==> src/rtl/pc_unit.sv <==
// Fetch-stage program counter: sequential/branch/jump/trap/eret next-PC selection with a RUN/HANDLER trap FSM.
// Optional return-address stack enabled by defining PC_RAS_EN.
module pc_unit #(
    parameter int          N         = 32,
    parameter int          INC       = 4,
    parameter int          ALIGN     = 2,
    parameter logic [N-1:0] RESET_VEC = 32'h0,
    parameter logic [N-1:0] TRAP_VEC  = 32'h100,
    parameter int          RAS_DEPTH = 4
) (
    input  logic         clk,
    input  logic         rst_n,
    input  logic         stall,
    input  logic         br_taken,
    input  logic [N-1:0] br_offset,
    input  logic         jmp_valid,
    input  logic [N-1:0] jmp_target,
    input  logic         call,
    input  logic         ret,
    input  logic         trap,
    input  logic         eret,
    output logic [N-1:0] pc,
    output logic [N-1:0] pc_plus,
    output logic [N-1:0] epc,
    output logic         in_handler,
    output logic         misaligned,
    output logic         double_fault,
    output logic         ras_empty,
    output logic         ras_err
);

    localparam logic [N-1:0] INC_V      = N'(INC);
    localparam logic [N-1:0] ALIGN_MASK = (N'(1) << ALIGN) - N'(1);

`ifdef PC_RAS_EN
    localparam logic RAS_ON = 1'b1;
`else
    localparam logic RAS_ON = 1'b0;
`endif

    typedef enum logic [0:0] {ST_RUN = 1'b0, ST_HANDLER = 1'b1} state_t;

    function automatic logic is_misaligned(input logic [N-1:0] addr);
        return (addr & ALIGN_MASK) != {N{1'b0}};
    endfunction

    state_t       state_r, state_nxt_s;
    logic [N-1:0] pc_r, pc_nxt_s, epc_r, epc_nxt_s;
    logic [N-1:0] pc_plus_s, br_target_s, ras_top_s;
    logic         mis_r, mis_nxt_s, df_r, df_nxt_s, rerr_r, rerr_nxt_s;
    logic         push_s, pop_s, take_trap_s, ret_act_s, ras_empty_s;

    assign pc_plus_s   = pc_r + INC_V;
    assign br_target_s = pc_r + br_offset;
    assign ret_act_s   = ret & RAS_ON;

    // Next-PC priority: trap > eret(HANDLER) > stall > ret > jump > branch > increment.
    always_comb begin
        pc_nxt_s    = pc_plus_s;
        epc_nxt_s   = epc_r;
        state_nxt_s = state_r;
        mis_nxt_s   = 1'b0;
        df_nxt_s    = 1'b0;
        rerr_nxt_s  = 1'b0;
        push_s      = 1'b0;
        pop_s       = 1'b0;
        take_trap_s = 1'b0;
        if (trap) begin
            take_trap_s = 1'b1;
        end else if (eret && (state_r == ST_HANDLER)) begin
            pc_nxt_s    = epc_r;
            state_nxt_s = ST_RUN;
        end else if (stall) begin
            pc_nxt_s = pc_r;
        end else if (ret_act_s) begin
            if (ras_empty_s) begin
                rerr_nxt_s = 1'b1;
            end else if (is_misaligned(ras_top_s)) begin
                take_trap_s = 1'b1;
                mis_nxt_s   = 1'b1;
            end else begin
                pc_nxt_s = ras_top_s;
                pop_s    = 1'b1;
            end
        end else if (jmp_valid) begin
            if (is_misaligned(jmp_target)) begin
                take_trap_s = 1'b1;
                mis_nxt_s   = 1'b1;
            end else begin
                pc_nxt_s = jmp_target;
                push_s   = call & RAS_ON;
            end
        end else if (br_taken) begin
            if (is_misaligned(br_target_s)) begin
                take_trap_s = 1'b1;
                mis_nxt_s   = 1'b1;
            end else begin
                pc_nxt_s = br_target_s;
            end
        end else begin
            pc_nxt_s = pc_plus_s;
        end

        // A misaligned redirect follows exactly the same state rules as an explicit trap.
        if (take_trap_s) begin
            pc_nxt_s = TRAP_VEC;
            case (state_r)
                ST_RUN: begin
                    epc_nxt_s   = pc_r;
                    state_nxt_s = ST_HANDLER;
                end
                ST_HANDLER: df_nxt_s = 1'b1;
                default: begin
                    epc_nxt_s   = pc_r;
                    state_nxt_s = ST_HANDLER;
                end
            endcase
        end else begin
            epc_nxt_s = epc_nxt_s;
        end
    end

    // PC, EPC, trap state and status pulse registers.
    always_ff @(posedge clk or negedge rst_n) begin
        if (!rst_n) begin
            pc_r    <= RESET_VEC;
            epc_r   <= {N{1'b0}};
            state_r <= ST_RUN;
            mis_r   <= 1'b0;
            df_r    <= 1'b0;
            rerr_r  <= 1'b0;
        end else begin
            pc_r    <= pc_nxt_s;
            epc_r   <= epc_nxt_s;
            state_r <= state_nxt_s;
            mis_r   <= mis_nxt_s;
            df_r    <= df_nxt_s;
            rerr_r  <= rerr_nxt_s;
        end
    end

`ifdef PC_RAS_EN
    localparam int PW = $clog2(RAS_DEPTH);

    logic [N-1:0] ras_mem_r [RAS_DEPTH];
    logic [PW-1:0] sp_r;
    logic [PW:0]   cnt_r;
    logic          empty_r;

    assign ras_top_s   = ras_mem_r[sp_r - PW'(1)];
    assign ras_empty_s = empty_r;

    // Circular stack: sp_r points at the next free slot, so a push when full overwrites the oldest entry.
    always_ff @(posedge clk or negedge rst_n) begin
        if (!rst_n) begin
            for (int i = 0; i < RAS_DEPTH; i++) begin
                ras_mem_r[i] <= {N{1'b0}};
            end
            sp_r    <= {PW{1'b0}};
            cnt_r   <= {(PW+1){1'b0}};
            empty_r <= 1'b1;
        end else if (push_s) begin
            ras_mem_r[sp_r] <= pc_plus_s;
            sp_r            <= sp_r + PW'(1);
            empty_r         <= 1'b0;
            if (cnt_r != (PW+1)'(RAS_DEPTH)) begin
                cnt_r <= cnt_r + (PW+1)'(1);
            end else begin
                cnt_r <= cnt_r;
            end
        end else if (pop_s) begin
            sp_r    <= sp_r - PW'(1);
            cnt_r   <= cnt_r - (PW+1)'(1);
            empty_r <= (cnt_r == (PW+1)'(1));
        end else begin
            sp_r    <= sp_r;
            cnt_r   <= cnt_r;
            empty_r <= empty_r;
        end
    end
`else
    assign ras_top_s   = {N{1'b0}};
    assign ras_empty_s = 1'b1;
    logic unused_ras_s;
    assign unused_ras_s = ^{push_s, pop_s, ras_top_s};
`endif

    assign pc           = pc_r;
    assign pc_plus      = pc_plus_s;
    assign epc          = epc_r;
    assign in_handler   = (state_r == ST_HANDLER);
    assign misaligned   = mis_r;
    assign double_fault = df_r;
    assign ras_empty    = ras_empty_s;
    assign ras_err      = rerr_r;

endmodule

==> config.mk <==
export PLATFORM = ihp-sg13g2
export DESIGN_NAME = pc_unit
export DESIGN_NICKNAME = d
export VERILOG_FILES = /design/src/rtl/pc_unit.sv
export SDC_FILE = /design/constraint.sdc
export NUM_CORES = 1
export LEC_CHECK = 0
export BUFFER_PORTS_ARGS = -buffer_cell sg13g2_buf_4
export CAP_MARGIN = 20
export CORE_MARGIN = 22
export CORE_UTILIZATION = 50
export DETAILED_ROUTE_END_ITERATION = 10
export PLACE_DENSITY = 0.8
export SYNTH_ARGS = -nofsm -noshare
export SYNTH_HDL_FRONTEND = slang
export SYNTH_SLANG_ARGS = --single-unit
==> constraint.sdc <==
create_clock -name clk -period 4.15 [get_ports clk]
set_input_delay 0.6225 -clock clk [delete_from_list [all_inputs] [get_ports clk]]
set_output_delay 0.6225 -clock clk [all_outputs]
set_load 0.02 [all_outputs]
==> impl_metrics.ini <==
[critical_path]
start_kind = register
timing.critical_path.required_ns = 3.53
cp_max_fo = 6
timing_worst_setup_path_type = register to output port
timing.critical_path.arrival_ns = 2.66
reg2reg_setup_slack_ns = 1.61
crit_end_element = output port
worst_r2r_startpoint = pc[3]
regToRegEndpoint = pc[30]
worst-r2r-cell-count = 10

[floorplan]
row_count = 39
die_h_um = 195
die_area_um2 = 38100
placeable_core_area_um2 = 22200
top_level_ports = 174
initial_core_utilization = 0.514
floorplan.tapcells = 0
fp.dieW_um = 195

[detailed_routing]
drt-metal2-wl_um = 15500
dr.pass1.iters = 4
drtAntennaViolNets = 0
metal4_wirelength_um = 1900
detailroute.wirelength.metal3_um = 15100
detail_route.wirelength_um = 32600
first_iter_violations = 539
num_vias = 6973
detail_route.wl_per_cell_um = 30.8
remaining_drc_errors = 0
vias_per_cell = 6.60

[power_and_ir_drop]
p_clk_frac = 0.349
power.sequential.fraction = 0.416
switching_share = 0.253
switching_power_uw = 609
cellPowerDensity_nw_per_um2 = 166
cellInternalPower_uw = 1800
ir_drop_uv = 2400
leakage_uw = 0.576
combPwrFrac = 0.235

[layout]
n_fill_cell = 1201
seq_area_um2 = 3280
ant_diodes = 0
nets = 1118
finish.cell_count_without_fillers = 1056
flow.area_growth_from_synthesis_pct = 27.0
final_design_area_no_fill_um2 = 14500
layout-drive-gt1-share = 0.179
multi_input_comb_area_um2 = 7210

[sta]
timing.final.setup_violations = 0
finalCritPeriodShare = 0.792
grt_setup_unrepaired = false
timing_max_transition_violations_final = 0
setup_total_negative_slack_ns = 0
hold_viol = 0
relSlewSlack = 0.820
max_fanout_violation_count = 1
finalClockSkew_ns = 0.00312
timing.final.crit_period_ns = 3.29
timing.fmax_mhz = 304
tightest_slew_ns = 0.451

[global_routing]
grt_pass1_vias = 6927
grt_pass1_wl_um = 49500
gr-usage-all-layers = 0.113
largest_net_degree_at_the_start_of_global_routing = 17
grt_remaining_overflow = 0
grt_antenna_before_repair = 0

[clock_network]
numClockSinks = 67
tritoncts = done
postCtsHoldBufs = 0
worst_skew_pair.late_latency_ns = 0.29
post_cts_resized = 0
ctsHtreeMaxLevel = 4
clkTransAtPathRegs_ns = 0.03
clk_root_buffer_cell = buf_8
cts_max_path_buffers = 2
cts_setup_buffers = 0
cts_inserted_buffers = 17

[placement]
placement.cell_area_um2 = 13700
globalplace.congestion = 0.590
io_buffer_count = 169
dp_hpwl_um = 26400
placed_cells_incl_taps = 1026

[synthesis]
synthesis.area_per_instance_um2 = 13.1
synth_top_cells_by_area = dfrbpq_1, o21ai_1, mux2_1
synth_cells = 872
post_synthesis_instance_area_um2 = 11400
synth_seq_cells = 67
synth_seq_area_share = 0.287
yosys.area.top_type_share = 0.287
yosys.cell_types.count = 34
yosysWarningCount = 1
synth_nets = 945
post-synth-top-area-cell = dfrbpq_1

[run]
drv.max_cap_violation_count = 0

[status]
run_status = finished, violations left
violated_checks = max-fanout violations

[min_path]
holdCritPathClass = register to register
holdPathStages = 2
worstHoldStart = pc[0]
worst_hold_path.endpoint = pc[0]
## cells by family after synthesis
kind of cell | after synthesis | synth area share
flip-flops | 67 | 0.287
XOR/XNOR | 73 | 0.0927
AND/OR/NAND/NOR | 334 | 0.256
multiplexers | 42 | 0.0667
AO/OA/AOI/OAI | 229 | 0.215
other | 2 | 0.00127
buffers and inverters | 125 | 0.0810
## metrics by stage
| stage | setup WS (ns) | total power, µW | util | hold slack, ns |
|---|---|---|---|---|
| 5_1_grt | 0.632 | 2500 | 0.653 | 0.349 |
| 6_report | 0.865 | 2410 | 0.653 | 0.318 |
| 2_1_floorplan | 1.64 | 1330 | - | 0.352 |
| 3_5_place_dp | 1.16 | 1570 | 0.616 | 0.301 |
| 3_3_place_gp | 1.18 | 1560 | 0.616 | 0.299 |
| 4_1_cts | 0.822 | 2410 | 0.653 | 0.314 |
## cell usage after synthesis (all sizes together)
| cell | number |
|---|---|
| nand4 | 13 |
| xor2 | 25 |
| xnor2 | 48 |
| and2 | 18 |
| inv | 33 |
| nor2 | 76 |
| buf | 92 |
| nand3 | 27 |
| mux2 | 42 |
| o21ai | 85 |
| nand3b | 7 |
| nand2 | 92 |
| a221oi | 40 |
| or4 | 8 |
| or3 | 6 |
| dfrbpq | 67 |
| and3 | 9 |
| nor3 | 23 |
| nand2b | 10 |
| and4 | 2 |
| nor4 | 14 |
| nor2b | 8 |
| or2 | 21 |
| a22oi | 25 |
| a21oi | 46 |
| tielo | 1 |
| tiehi | 1 |
| a21o | 33 |
## worst max-delay path by stage
| stage | start | endpoint | cells past startpoint |
|---|---|---|---|
| after detailed placement | pc[3] | pc_plus[31] | 9 |
| after floorplan | pc[5] | pc_plus[31] | 11 |
| after global routing | pc[3] | pc_plus[31] | 9 |
| final | pc[3] | pc_plus[31] | 9 |
| after global placement | pc[3] | pc_plus[31] | 9 |
| after CTS | pc[3] | pc_plus[31] | 9 |
## power by group through the flow
stage | registers [µW] | clock network, µW | logic (µW)
floorplan | 1030 | 0 | 302
global placement | 1010 | 0 | 555
detailed placement | 1010 | 0 | 563
CTS | 1000 | 845 | 567
global route | 1010 | 875 | 614
finish | 1000 | 840 | 567
## cell usage in the layout (no fill, tap or decap)
master and n:
buf_16 16, and2_1 18, dfrbpq_1 67, nor3_2 1, nor2_1 76, buf_4 169
or3_1 6, tiehi 1, and3_1 8, or4_1 8, nor4_2 1, and3_2 1
nand3_1 27, a221oi_1 40, inv_1 46, and4_1 2, buf_1 77, nand4_1 13
xnor2_1 48, nand2b_1 10, xor2_1 25, a21o_1 33, or2_1 21, nand2_1 92
o21ai_1 85, tielo 1, mux2_1 42, a22oi_1 25, nor4_1 13, nor3_1 22
a21oi_1 46, nor2b_1 8, nand3b_1 7, buf_8 1
## critical path, cell delays in order, from the launching register on
cell and delay [ns]:
dfrbpq_1 0.23, nand4_1 0.31, or4_1 0.37, nor4_2 0.34, and4_1 0.33, nand3_1 0.17
nor2_1 0.17, nand4_1 0.16, xnor2_1 0.14, buf_4 0.14
## cell type report
type	instances	area share
tie cells	2	0.00100
multi-input cells	678	0.497
clock buffers	17	0.0516
clock inverters	13	0.00487
repair buffers	246	0.207
flip-flops and latches	67	0.226
inverters	33	0.0124
## per-layer routing
metal,global-route usage,part of all wire
Metal5,0,0.0020
Metal2,0.273,0.48
Metal3,0.185,0.46
Metal4,0.00290,0.058
## flip-flops by register name, indices dropped and copies added (netlist names)
name and cells:
double_fault 1, in_handler 1, misaligned 1, epc 32, pc 32
Power figures use the tool's default switching activity.
